`src/rtl/node_packetizer.sv`:
```
// node_packetizer -- local-port NoC transmitter.
//
// Turns a packet descriptor (dest x/y, head payload, body length) plus a
// stream of body words into HEAD/BODY/TAIL (or a single HEADTAIL) flits for
// the router's local input port. One VC is chosen per packet by round robin
// among VCs that are allocatable and have credit. Per-VC credits gate every
// flit launch.
//
// Ports:
//   clk, rst             clock, asynchronous active-low reset
//   pkt_*_i / pkt_ready_o   descriptor valid/ready handshake and fields
//   body_*_i / body_ready_o body word valid/ready handshake and payload
//   vc_allocatable_i     per-VC "free for a new packet" from the router
//   credit_i             per-VC one-cycle credit return pulse
//   flit_o, valid_flit_o registered outgoing flit and its valid
//
// Optional build macro PACKETIZER_STATS_EN adds pkt_count_o / flit_count_o
// (16-bit wrapping counters of packets and flits launched).

package noc_params;
  localparam int VC_NUM            = 2;
  localparam int VC_SIZE           = 1;
  localparam int FLIT_DATA_SIZE    = 22;
  localparam int DEST_ADDR_SIZE_X  = 3;
  localparam int DEST_ADDR_SIZE_Y  = 3;
  localparam int HEAD_PAYLOAD_SIZE = 16;

  typedef enum logic [1:0] {
    HEAD     = 2'b00,
    BODY     = 2'b01,
    TAIL     = 2'b10,
    HEADTAIL = 2'b11
  } flit_label_t;

  typedef struct packed {
    logic [DEST_ADDR_SIZE_X-1:0]  x_dest;
    logic [DEST_ADDR_SIZE_Y-1:0]  y_dest;
    logic [HEAD_PAYLOAD_SIZE-1:0] head_pl;
  } head_data_t;

  typedef union packed {
    head_data_t                head_data;
    logic [FLIT_DATA_SIZE-1:0] bt_pl;
  } flit_data_t;

  typedef struct packed {
    flit_label_t        flit_label;
    logic [VC_SIZE-1:0] vc_id;
    flit_data_t         data;
  } flit_t;
endpackage

// Per-VC credit counter: starts full, saturates on an illegal over-return.
module node_packetizer_credit #(
  parameter int BUFFER_SIZE = 8,
  parameter int CW          = 4
) (
  input  logic          clk,
  input  logic          rst,
  input  logic          inc_i,
  input  logic          dec_i,
  output logic [CW-1:0] count_o
);
  logic [CW-1:0] cnt_q;

  always_ff @(posedge clk or negedge rst) begin
    if (!rst)                 cnt_q <= CW'(BUFFER_SIZE);
    else if (inc_i && !dec_i) begin
      if (cnt_q != CW'(BUFFER_SIZE)) cnt_q <= cnt_q + 1'b1;
    end
    else if (dec_i && !inc_i) cnt_q <= cnt_q - 1'b1;
  end

  // A credit returned while already full means the router freed a slot we
  // never used.
  credit_overflow_a: assert property (@(posedge clk) disable iff (!rst)
    !(inc_i && !dec_i && cnt_q == CW'(BUFFER_SIZE)));

  assign count_o = cnt_q;
endmodule

module node_packetizer #(
  parameter  int BUFFER_SIZE    = 8,
  parameter  int MAX_BODY_FLITS = 15,
  localparam int LEN_W          = $clog2(MAX_BODY_FLITS + 1)
) (
  input  logic                                     clk,
  input  logic                                     rst,
  input  logic                                     pkt_valid_i,
  output logic                                     pkt_ready_o,
  input  logic [noc_params::DEST_ADDR_SIZE_X-1:0]  pkt_x_dest_i,
  input  logic [noc_params::DEST_ADDR_SIZE_Y-1:0]  pkt_y_dest_i,
  input  logic [noc_params::HEAD_PAYLOAD_SIZE-1:0] pkt_head_pl_i,
  input  logic [LEN_W-1:0]                         pkt_body_len_i,
  input  logic                                     body_valid_i,
  output logic                                     body_ready_o,
  input  logic [noc_params::FLIT_DATA_SIZE-1:0]    body_data_i,
  input  logic [noc_params::VC_NUM-1:0]            vc_allocatable_i,
  input  logic [noc_params::VC_NUM-1:0]            credit_i,
  output noc_params::flit_t                        flit_o,
  output logic                                     valid_flit_o
`ifdef PACKETIZER_STATS_EN
  ,
  output logic [15:0]                              pkt_count_o,
  output logic [15:0]                              flit_count_o
`endif
);
  localparam int VC_NUM = noc_params::VC_NUM;
  localparam int VW     = noc_params::VC_SIZE;
  localparam int CW     = $clog2(BUFFER_SIZE + 1);

  typedef enum logic [1:0] {S_IDLE, S_HEAD, S_BODY} state_t;

  state_t                 state_q, state_d;
  noc_params::head_data_t hd_q, hd_d;
  logic [LEN_W-1:0]       len_q, len_d;
  logic [LEN_W-1:0]       rem_q, rem_d;
  logic [VW-1:0]          cur_vc_q, cur_vc_d;
  logic [VW-1:0]          rr_q, rr_d;
  noc_params::flit_t      flit_q, flit_d;
  logic                   vld_q, vld_d;

  logic [VC_NUM-1:0][CW-1:0] credit;
  logic [VC_NUM-1:0]         eligible, dec;
  logic [VW-1:0]             pick_vc;
  logic                      pick_found;
  logic                      cur_has_credit;
  logic                      launch, launch_last;

  // Per-VC credit counters
  for (genvar v = 0; v < VC_NUM; v++) begin : g_vc
    assign eligible[v] = vc_allocatable_i[v] && (credit[v] != '0);
    assign dec[v]      = launch && (cur_vc_q == VW'(v));
    node_packetizer_credit #(.BUFFER_SIZE(BUFFER_SIZE), .CW(CW)) u_cred (
      .clk     (clk),
      .rst     (rst),
      .inc_i   (credit_i[v]),
      .dec_i   (dec[v]),
      .count_o (credit[v])
    );
  end

  assign cur_has_credit = (credit[cur_vc_q] != '0);

  // Round robin: first eligible VC strictly after the last one granted.
  always_comb begin
    pick_vc    = rr_q;
    pick_found = 1'b0;
    for (int i = 1; i <= VC_NUM; i++) begin
      if (!pick_found && eligible[(int'(rr_q) + i) % VC_NUM]) begin
        pick_found = 1'b1;
        pick_vc    = VW'((int'(rr_q) + i) % VC_NUM);
      end
    end
  end

  always_comb begin
    state_d      = state_q;
    hd_d         = hd_q;
    len_d        = len_q;
    rem_d        = rem_q;
    cur_vc_d     = cur_vc_q;
    rr_d         = rr_q;
    flit_d       = flit_q;
    vld_d        = 1'b0;
    launch       = 1'b0;
    launch_last  = 1'b0;
    pkt_ready_o  = 1'b0;
    body_ready_o = 1'b0;
    case (state_q)
      S_IDLE: begin
        // Held low during reset so nothing is accepted before counters settle.
        pkt_ready_o = rst && (|eligible);
        if (pkt_valid_i && pkt_ready_o) begin
          hd_d     = '{x_dest: pkt_x_dest_i, y_dest: pkt_y_dest_i, head_pl: pkt_head_pl_i};
          len_d    = pkt_body_len_i;
          cur_vc_d = pick_vc;
          rr_d     = pick_vc;
          state_d  = S_HEAD;
        end
      end
      S_HEAD: begin
        if (cur_has_credit) begin
          launch                = 1'b1;
          launch_last           = (len_q == '0);
          vld_d                 = 1'b1;
          flit_d.flit_label     = (len_q == '0) ? noc_params::HEADTAIL : noc_params::HEAD;
          flit_d.vc_id          = cur_vc_q;
          flit_d.data.head_data = hd_q;
          rem_d                 = len_q;
          state_d               = (len_q == '0) ? S_IDLE : S_BODY;
        end
      end
      S_BODY: begin
        body_ready_o = cur_has_credit;
        if (body_valid_i && cur_has_credit) begin
          launch            = 1'b1;
          launch_last       = (rem_q == LEN_W'(1));
          vld_d             = 1'b1;
          flit_d.flit_label = (rem_q == LEN_W'(1)) ? noc_params::TAIL : noc_params::BODY;
          flit_d.vc_id      = cur_vc_q;
          flit_d.data.bt_pl = body_data_i;
          rem_d             = rem_q - 1'b1;
          if (rem_q == LEN_W'(1)) state_d = S_IDLE;
        end
      end
      default: state_d = S_IDLE;
    endcase
  end

  always_ff @(posedge clk or negedge rst) begin
    if (!rst) begin
      state_q  <= S_IDLE;
      hd_q     <= '0;
      len_q    <= '0;
      rem_q    <= '0;
      cur_vc_q <= '0;
      rr_q     <= VW'(VC_NUM - 1);
      flit_q   <= '0;
      vld_q    <= 1'b0;
    end else begin
      state_q  <= state_d;
      hd_q     <= hd_d;
      len_q    <= len_d;
      rem_q    <= rem_d;
      cur_vc_q <= cur_vc_d;
      rr_q     <= rr_d;
      flit_q   <= flit_d;
      vld_q    <= vld_d;
    end
  end

  assign flit_o       = flit_q;
  assign valid_flit_o = vld_q;

  // Only reachable when MAX_BODY_FLITS is not of the form 2^k-1.
  body_len_range_a: assert property (@(posedge clk) disable iff (!rst)
    (pkt_valid_i && pkt_ready_o) |-> (pkt_body_len_i <= LEN_W'(MAX_BODY_FLITS)));

`ifdef PACKETIZER_STATS_EN
  logic [15:0] pkt_cnt_q, flit_cnt_q;

  always_ff @(posedge clk or negedge rst) begin
    if (!rst) begin
      pkt_cnt_q  <= '0;
      flit_cnt_q <= '0;
    end else begin
      if (launch)      flit_cnt_q <= flit_cnt_q + 16'd1;
      if (launch_last) pkt_cnt_q  <= pkt_cnt_q + 16'd1;
    end
  end

  assign pkt_count_o  = pkt_cnt_q;
  assign flit_count_o = flit_cnt_q;
`endif
endmodule

```
`config.mk`:
```
export PLATFORM = ihp-sg13g2
export DESIGN_NAME = node_packetizer
export DESIGN_NICKNAME = d
export VERILOG_FILES = /design/src/rtl/node_packetizer.sv
export SDC_FILE = /design/constraint.sdc
export NUM_CORES = 1
export LEC_CHECK = 0
export ABC_AREA = 1
export BUFFER_PORTS_ARGS = -buffer_cell sg13g2_buf_2
export CAP_MARGIN = 25
export CORE_MARGIN = 30
export CORE_UTILIZATION = 30
export DETAILED_ROUTE_END_ITERATION = 8
export GPL_ROUTABILITY_DRIVEN = 0
export SYNTH_ARGS = -nofsm -noshare
export SYNTH_HDL_FRONTEND = slang
export SYNTH_SLANG_ARGS = --single-unit
```
`constraint.sdc`:
```
create_clock -name clk -period 1.4 [get_ports clk]
set_clock_uncertainty 0.1 [all_clocks]
set_input_delay 0 -clock clk [delete_from_list [all_inputs] [get_ports clk]]
set_output_delay 0 -clock clk [all_outputs]
set_load 0.005 [all_outputs]
```
; Word level (Yosys, flattened, before mapping)
; Index checks and enable logic that the tools add are counted.
[totals]
regBits = 68
word_cells = 105
[classes]
add_sub_neg = 7
order_cmp = 3
eq_ne = 11
n_mux = 36
bitwise = 3
n_reduce_logical = 31
[ops]
columns = op, count
row1 = 25-bit 2-to-1 mux, 2
row2 = 25-bit one-hot mux with 2 select lines, 1
row3 = 4-bit 2-to-1 mux, 10
row4 = 2-bit 2-to-1 mux, 7
row5 = 1-bit 2-to-1 mux, 13
row6 = 1-bit logical AND, 12
row7 = 2-bit != test (second input constant), 6
row8 = 4-bit nonzero test, 3
row9 = 4-bit by 1-bit subtractor with 4-bit output (second input constant), 3
row10 = 4-bit by 1-bit adder with 4-bit output (second input constant), 2
row11 = 4-bit != test (second input constant), 2
row12 = 4-bit one-hot mux with 2 select lines, 1
row13 = 2-bit by 3-bit < comparator with 1-bit output (second input constant), 2
row14 = 2-bit one-hot mux with 3 select lines, 1
row15 = 2-bit AND reduction, 3
row16 = 2-bit nonzero test, 3
row17 = 1-bit zero test, 5
row18 = 4-bit by 1-bit == test with 1-bit output (second input constant), 1
row19 = 4-bit zero test, 1
row20 = 4-bit AND reduction, 1
row21 = 3-bit AND reduction, 1
row22 = 1-bit adder (second input constant), 2
row23 = 1-bit AND (first input constant), 2
row24 = 2-bit by 1-bit == test with 1-bit output (second input constant), 1
row25 = 6 further kinds, 6

; Logic depth before layout (Yosys ltp)
; Gate-level depths: netlist (run 1).
[logic_depth]
ltp_word = 11
mapped_depth = 12

; By module
; From an unflattened synthesis (run 1), not the netlist that was laid out.
[hier_totals]
cells_unflattened = 409
hier_area_um2 = 6237.8
[modules_own_cells]
columns = module, instances, cells_each, area_each_um2, seq_area_each_um2
row1 = node_packetizer, 1, 327, 5196.3, 2939.3
row2 = node_packetizer_credit, 2, 41, 520.7, 196.0

; Worst setup path after synthesis (run 1)
; No wires, ideal clock.
[synth_path]
kind = reg-to-reg
start = register g_vc[1].u_cred.cnt_q[0]
end = register len_q[0]
setup_ns = 0.118
arrival_ns = 0.898
required_ns = 1.182
setup_slack_ns = 0.284
stages_incl_launch_ff = 9
n_path_buf = 1
period_less_slack_ns = 1.116
cell_sequence = dfrbpq_1 > nor2_2 > nand2_2 > nand2_2 > a21oi_2 > and2_2 > nand2_2 > buf_8 > mux2_1
[synth_via]
elab_chain_cells = 6
[synth_lines]
columns = item, line_no
row1 = from (decl), 64  ; logic [CW-1:0] cnt_q;
row2 = from (signal assigned), 67  ; if (!rst) cnt_q <= CW'(BUFFER_SIZE);
row3 = from (signal assigned), 69  ; if (cnt_q != CW'(BUFFER_SIZE)) cnt_q <= cnt_q + 1'b1;
row4 = from (signal assigned), 71  ; else if (dec_i && !inc_i) cnt_q <= cnt_q - 1'b1;
row5 = 4-bit nonzero test, 132  ; assign eligible[v] = vc_allocatable_i[v] && (credit[v] != '0);
row6 = 1-bit logical AND, 132
row7 = 2-bit OR reduction, 173  ; pkt_ready_o = rst && (|eligible);
row8 = 1-bit logical AND, 173
row9 = 1-bit logical AND, 174  ; if (pkt_valid_i && pkt_ready_o) begin
row10 = 2-bit AND reduction (no line), n/a
row11 = to (signal assigned), 224  ; len_q <= len_d;
row12 = to (decl), 116  ; logic [LEN_W-1:0] len_q, len_d;
; Every way passes these cells.
; A chain may end at the register's enable or synchronous reset.

; Worst setup path after layout (run 1)
[layout_path]
start = register g_vc[1].u_cred.cnt_q[3]
end = register cur_vc_q
[layout_via]
elab_chain_cells = 9
word_cells_on_any_way = 17
[layout_lines]
columns = item, line_no
row1 = 4-bit nonzero test *, 132
row2 = 1-bit logical AND *, 132
row3 = 1-bit 2-to-1 mux (not written as such) (3 in a row), 150  ; if (!pick_found && eligible[(int'(rr_q) + i) % VC_NUM]) begin
row4 = 1-bit 2-to-1 mux, 150
row5 = 1-bit zero test, 150
row6 = 1-bit logical AND, 150
row7 = 1-bit 2-to-1 mux, 150
row8 = to (signal assigned), 226  ; cur_vc_q <= cur_vc_d;
row9 = to (decl), 118  ; logic [VW-1:0] cur_vc_q, cur_vc_d;
; Every way passes the cells marked *; elsewhere a longest branch is shown, timed or not. The select of a mux whose other input is x is not followed.

==> results.cfg, run 1 <==
[grt]
grt_pass1_vias = 2991
grtUsageTotal_pct = 4.63
grt_start_max_net_pins = 17
grt_pass1_wl_mm = 20.9
antenna_found_initial = 0
grt_overflow = 0

[critical_path]
crit_buf_inv = 3
r2r_cells = 10
worstPathArrival_ns = 1.34
rr_startpoint = g_vc[1].u_cred.count_o[3]
slowest_delay_ns = 0.39
path_delay_family = buffers and inverters
crit_fanout = 3
r2r_slack_ns = 0.13
r2r_end = cur_vc_q
path_cells = inv_4 > nor2_2 > nand2_2 > nand2_2 > nor2_1 > a21oi_1 > dlygate4sd3_1 > nand2_1 > inv_1 > a21oi_1
cp.required_ns = 1.47
crit_path_end_kind = register
crit_type = register to register
start_kind = register
cp_slowest_cell = dlygate4sd3_1

[finish]
syn2layout_area_growth_pct = 44.1
stdcell_count = 534
mostFrequentLayoutCell = buf_2
finalNetCount = 580
nFillCells = 1151
final_area_um2 = 8670
final_cell_mix = 93 x buf_2, 68 x dfrbpq_1, 55 x dlygate4sd3_1
diodes = 0
drive_above_1_share_pct = 26.4

[clock_network]
htreeDepth = 4
cts_resized = 0
cts_sinks = 68
ctsLongestPathBuffers = 2
numCtsBuffers = 17
clock_latency_ns = 0.29
cts_tree = built
clk_pin_slew_ns = 0.03
root_buffer = buf_8

[pwr]
netSwitchingFraction_pct = 25.5
ir_worst_vdd_mv = 11.7
p_int_mw = 6.98
p_seq_share_pct = 46.1
power_mw = 9.37
p_leak_nw = 772
p_clk_share_pct = 25.9
switchingPower_mw = 2.39
p_comb_share_pct = 28.0
p_per_area_nw_per_um2 = 1080

[logic_synthesis]
yosys-top-cells-area = dfrbpq_1 55%, mux2_1 7.5%, o21ai_1 6.0%
synth_top_cell_by_area = dfrbpq_1
ys_warn_count = 1
avgSynthCellArea_um2 = 17.6
synth_seq_area_share_pct = 55.4
syn-cell-area_um2 = 6020
synth_top_area_share_pct = 55.4
ys_seq_elements = 68
synthDistinctLibCells = 29
synthCells = 342
ys.flop_type = dfrbpq_1
syn-num-nets = 398

[hold_path]
hp-class = input pin to register
hold_depth = 7
hp-start = vc_allocatable_i[1]
min_to = state_q[1]

[floorplan]
die_h_um = 202
coreArea_um2 = 19700
dieArea_um2 = 40600
die_w_um = 202
io_pins = 84
start_util_pct = 30.5
nWellTaps = 0
rows = 37

[placement]
io_buffers = 83
dp_hpwl_mm = 10.8
place_area_um2 = 6960
dp_cells = 450

[routing]
drtPass1Iterations = 4
dr.first_iter.drc_count = 121
ant_nets = 0
wl_per_cell_um = 26.6
drc = 0
vias = 2938
via_per_inst = 5.50
wl_mm = 14.2

[status]
violations = fanout limit
status = finished, violations left

[timing]
rsz0062_at_grt = false
fmax_ghz = 0.784
fin_tns_setup_ns = 0
hold_viol = 0
drv_fanout = 1
setup_violations = 0
fin_crit_ns = 1.27
slew_viol_final = 0
tightest_slew_ns = 0.236
fin_crit_sh_pct = 91.1
max_slew_margin_pct = 90.6

[job]
cap_violations = 0
final cells by class:
class	count	area (µm²)	area share [%]
Sequential cell	68	3330	38.4
Multi-Input combinational cell	232	2340	26.9
Timing Repair Buffer	178	2020	23.3
Clock buffer	17	749	8.64
Inverter	27	167	1.92
Clock inverter	12	65.3	0.753
worst max-delay path by stage:
stage / start / to / slack (ns) / depth (start not counted)
after floorplan: g_vc[1].u_cred.count_o[0] / len_q[0] / 0.28 / 8
after global placement: state_q[1] / flit_o[18] / 0.17 / 7
after detailed placement: g_vc[1].u_cred.count_o[3] / flit_o[15] / 0.15 / 9
after CTS: g_vc[1].u_cred.count_o[3] / flit_o[15] / 0.14 / 9
after global routing: g_vc[1].u_cred.count_o[2] / flit_o[17] / 0.03 / 8
final: g_vc[1].u_cred.count_o[3] / cur_vc_q / 0.13 / 10
metal layers:
metal   track usage (%)  routed length [µm]  up-vias
Metal5                0                   0        -
Metal4                0                 188        0
Metal3             7.94                6570       44
Metal2             10.9                7440     1324
Metal1                -                   -     1570
cells by family after synthesis:
kind of cell	share of synthesized area [%]
DFF	55.4
muxes	7.54
xor gates and xnor gates	1.45
buffers and inverters	5.79
and+or+nand+nor	16.8
AOI/OAI and AO/OA	13.1
flip-flops by register name, indices dropped and copies added (netlist names):
signal               cells
len_q                    4
rr_q                     1
rem_q                    4
hd_q                    22
flit_o                  25
g_vc.u_cred.count_o      8
cur_vc_q                 1
valid_flit_o             1
state_q                  2
synthesized netlist by cell type (3+ instances only):
library cell  instances
or2_1                 3
a21oi_2               5
a21oi_1              32
o21ai_1              40
buf_8                 3
nand4_1               3
mux2_1               25
nand2_2              11
dfrbpq_1             68
inv_1                22
nand2_1              29
nand3_1              11
xnor2_1               4
nor2_2                4
inv_4                 3
nand2b_1             22
buf_2                 5
nor2_1               30
buf_1                 5
worst register-to-register path: cells and delay by family, from the launching register on:
kind	cells	stage delay [ns]
DFF	1	0.21
AOI/OAI and AO/OA	2	0.11
and+or+nand+nor	5	0.28
buffers and inverters	3	0.47
power by group through the flow:
stage	Combinational, mW	Clock [mW]	Sequential (mW)
after floorplan	1.63	0	4.26
after global placement	2.45	0	4.33
after detailed placement	2.50	0	4.34
after CTS	2.64	2.48	4.32
after global routing	2.95	2.55	4.39
final	2.63	2.43	4.32
stage by stage:
stage / utilization [%] / hold slack, ns / worst slack, ns
finish: 43.9 / 0.0461 / 0.125
global route: 43.9 / 0.0745 / 0.0286
CTS: 43.9 / 0.0303 / 0.137
detailed placement: 35.3 / 0.0875 / 0.152
global placement: 35.3 / 0.0853 / 0.168
floorplan: - / -0.00299 / 0.284
timing repair:
item | CTS | global route
hold endpoints to repair | 67 | 0
hold buffers | 55 | 0
setup buffers | 0 | 0
Note: power is estimated with default switching activity, not from simulation.
==> inputs of run 2 (changes only) <==
- BUFFER_PORTS_ARGS: -buffer_cell sg13g2_buf_2 -> default
- CTS_BUF_LIST: default -> sg13g2_buf_4 sg13g2_buf_8
- DONT_BUFFER_PORTS: default -> 1
- SKIP_CTS_REPAIR_TIMING: default -> 1
==> run 2 against run 1 <==
Effect of this change:
- the run still ends with fanout limit unresolved
- worst hold slack got worse by 0.031 ns
- critical endpoint is now hd_q[18]
- combinational power fell by 17%
- die area did not move
- total power is 14% lower
- sequential power rose by 2%
- critical path depth unchanged
- sequential cell count stayed put
==> results.cfg, run 2 (synthesized netlist as in run 1, its figures left out) <==
[timing]
fin_crit_ns = 1.31
slew_viol_final = 0
setup_violations = 0
hold_viol = 0
max_slew_margin_pct = 90.1
fmax_ghz = 0.765
fin_tns_setup_ns = 0
tightest_slew_ns = 0.247
drv_fanout = 2
fin_crit_sh_pct = 93.4
post-route-worst-setup-slack_ns = 0.0923
holdWs_ns = 0.0148

[finish]
fin_util_pct = 38.0
drive_above_1_share_pct = 11.6
largest_reg_flops = 25
mostFrequentLayoutCell = dfrbpq_1
final_cell_mix = 68 x dfrbpq_1, 55 x dlygate4sd3_1, 40 x o21ai_1
syn2layout_area_growth_pct = 24.8
finalNetCount = 485
nFillCells = 1198
stdcell_count = 439
final_area_um2 = 7510
diodes = 0

[clock_network]
root_buffer = buf_8
cts_sinks = 68
numCtsBuffers = 17
clk_pin_slew_ns = 0.03
cts_tree = built
clock_latency_ns = 0.22
htreeDepth = 4
ctsLongestPathBuffers = 2

[job]
cap_violations = 0

[floorplan]
coreArea_um2 = 19700
start_util_pct = 30.5
die_w_um = 202
dieArea_um2 = 40600
die_h_um = 202
io_pins = 84
nWellTaps = 0
rows = 37

[grt]
grt_start_max_net_pins = 70
grt_pass1_vias = 2373
grtUsageTotal_pct = 4.03
antenna_found_initial = 0
grt_pass1_wl_mm = 17.7
grt_overflow = 0

[critical_path]
worstPathArrival_ns = 1.31
cp.required_ns = 1.40
r2r_slack_ns = 0.09
start_kind = register
crit_type = register to register
crit_path_end_kind = register
crit_fanout = 8

[routing]
drc = 0
wl_mm = 13.4
via_per_inst = 5.85
vias = 2568
wl_per_cell_um = 30.6
drtPass1Iterations = 4
dr.first_iter.drc_count = 155
ant_nets = 0

[placement]
dp_hpwl_mm = 9.71
place_area_um2 = 6100
dp_cells = 354
place_ws_ns = 0.0945
io_buffers = 0

[pwr]
power_mw = 8.04
ir_worst_vdd_mv = 7.89
p_leak_nw = 823
p_per_area_nw_per_um2 = 1070

[status]
status = finished, violations left
violations = fanout limit

[hold_path]
hp-class = input pin to register
==> run 2: worst max-delay path: stages, from the launching register on <==
cell and delay, ns:
dfrbpq_1 0.21, inv_4 0.04, nor2_2 0.07, nand2_2 0.06
nand2_2 0.04, a21oi_2 0.06, and2_2 0.10, nand2_2 0.08
buf_8 0.11, buf_4 0.13, mux2_1 0.18
==> run 2: layout make-up <==
cell class	count	area, µm²	share of cell area (%)
Clock buffer	17	401	5.34
Timing Repair Buffer	83	1210	16.1
Inverter	27	167	2.22
Multi-Input combinational cell	232	2340	31.1
Sequential cell	68	3330	44.4
Clock inverter	12	65.3	0.870
==> run 2: final timing paths <==
| check | start | endpoint | depth (start not counted) |
|---|---|---|---|
| max | g_vc[1].u_cred.count_o[3] | hd_q[18] | 10 |
| min | vc_allocatable_i[1] | state_q[1] | 6 |
| max reg2reg | g_vc[1].u_cred.count_o[3] | hd_q[18] | 10 |
| min reg2reg | len_q[3] | len_q[3] | 2 |
| max in group asynchronous | rst | g_vc[1].u_cred.count_o[0] | 2 |
| min in group asynchronous | rst | flit_o[14] | 2 |
==> run 2: metal layers <==
layer	routed length, µm	part of all wire, %	track usage, %	up-vias
Metal2	6980	52	8.76	1152
Metal3	6370	47	7.45	30
Metal5	0	0	0	-
Metal4	88	0.65	0	0
Metal1	-	-	-	1386
==> run 2: power by group <==
part	switching (mW)	internal (mW)	total (mW)
Combinational	1.15	1.02	2.17
Clock	0.550	0.907	1.46
Sequential	0.448	3.96	4.41
==> inputs of run 3 (changes only) <==
- CTS_BUF_LIST: sg13g2_buf_4 sg13g2_buf_8 -> default
==> run 3 against run 2 <==
Effect of this change:
- the flow still finishes with violations (fanout limit)
- wire length is 2.9% higher
- die area unchanged
- via count grew 0.90%
- combinational power hardly changed
- sequential cell count is the same
- sequential share of layout area fell by 2.1 points
- critical path type unchanged
- largest power group unchanged
- highest routed layer unchanged
==> results.cfg, run 3 (synthesized netlist as in run 1, its figures left out) <==
[status]
status = finished, violations left
violations = fanout limit

[floorplan]
coreArea_um2 = 19700
die_h_um = 202
dieArea_um2 = 40600
start_util_pct = 30.5
die_w_um = 202
nWellTaps = 0
io_pins = 84
rows = 37

[routing]
wl_per_cell_um = 31.3
ant_nets = 0
drtPass1Iterations = 4
vias = 2591
drc = 0
wl_mm = 13.8
via_per_inst = 5.86
dr.first_iter.drc_count = 174

[timing]
fin_crit_ns = 1.27
fin_tns_setup_ns = 0
max_slew_margin_pct = 90.2
tightest_slew_ns = 0.247
hold_viol = 0
post-route-worst-setup-slack_ns = 0.128
fin_crit_sh_pct = 90.9
slew_viol_final = 0
holdWs_ns = 0.0982
setup_violations = 0
drv_fanout = 2
fmax_ghz = 0.786

[grt]
grt_pass1_vias = 2379
antenna_found_initial = 0
grt_pass1_wl_mm = 17.8
grtUsageTotal_pct = 4.06
grt_overflow = 0
grt_start_max_net_pins = 70

[critical_path]
cp.required_ns = 1.47
crit_fanout = 3
r2r_slack_ns = 0.13
crit_type = register to register
crit_path_end_kind = register
worstPathArrival_ns = 1.34
start_kind = register

[pwr]
p_leak_nw = 809
power_mw = 9.05
p_per_area_nw_per_um2 = 1150
ir_worst_vdd_mv = 5.93

[hold_path]
hp-class = input pin to register

[finish]
diodes = 0
fin_util_pct = 40.0
syn2layout_area_growth_pct = 31.1
finalNetCount = 488
final_cell_mix = 68 x dfrbpq_1, 56 x dlygate4sd3_1, 40 x o21ai_1
largest_reg_flops = 25
drive_above_1_share_pct = 11.8
mostFrequentLayoutCell = dfrbpq_1

[placement]
dp_hpwl_mm = 9.71
io_buffers = 0
place_ws_ns = 0.0945

[clock_network]
cts_sinks = 68
ctsLongestPathBuffers = 2
clk_pin_slew_ns = 0.03
root_buffer = buf_8
cts_tree = built
clock_latency_ns = 0.29
htreeDepth = 4
numCtsBuffers = 17

[job]
cap_violations = 0
run 3: power by group:
group | switching (mW) | internal (mW)
combinational | 1.18 | 1.03
sequential | 0.449 | 3.96
clock | 0.704 | 1.73
total | 2.33 | 6.72
run 3: area by class of cell:
class | instances | area, µm²
clock buffer | 17 | 749
clock inverter | 12 | 65.3
fill | 1173 | 11800
timing repair buffer | 86 | 1240
sequential | 68 | 3330
inverter | 27 | 167
multi-input combinational | 232 | 2340
run 3: path summary, 6_finish.rpt:
path                                           start  depth (start not counted)         end
setup reg to reg           g_vc[1].u_cred.count_o[3]                         10    cur_vc_q
setup / recovery           g_vc[1].u_cred.count_o[3]                         10    cur_vc_q
hold / removal                     pkt_body_len_i[1]                          3    len_q[1]
min in group asynchronous                        rst                          2  flit_o[17]
hold reg to reg                             len_q[3]                          2    len_q[3]
max in group asynchronous                        rst                          2    cur_vc_q
run 3: layer usage:
| layer | up-vias | routed length, µm | GRT usage [%] |
|---|---|---|---|
| Metal5 | - | 0 | 0 |
| Metal1 | 1393 | - | - |
| Metal3 | 46 | 6450 | 7.46 |
| Metal2 | 1152 | 7160 | 8.90 |
| Metal4 | 0 | 220 | 0 |
run 3: per-stage QoR:
stage	instances	cell area, µm²
global route	442	7890
CTS	383	6910
floorplan	342	6020
finish	442	7890
detailed placement	354	6100
global placement	354	6100
run 3: worst max-delay path: stages, from the launching register on:
cell and delay (ns):
dfrbpq_1 0.21, inv_4 0.04, nor2_2 0.07, nand2_2 0.06, nand2_2 0.04, nor2_1 0.04, a21oi_1 0.06, dlygate4sd3_1 0.38
nand2_1 0.07, inv_1 0.04, a21oi_1 0.03
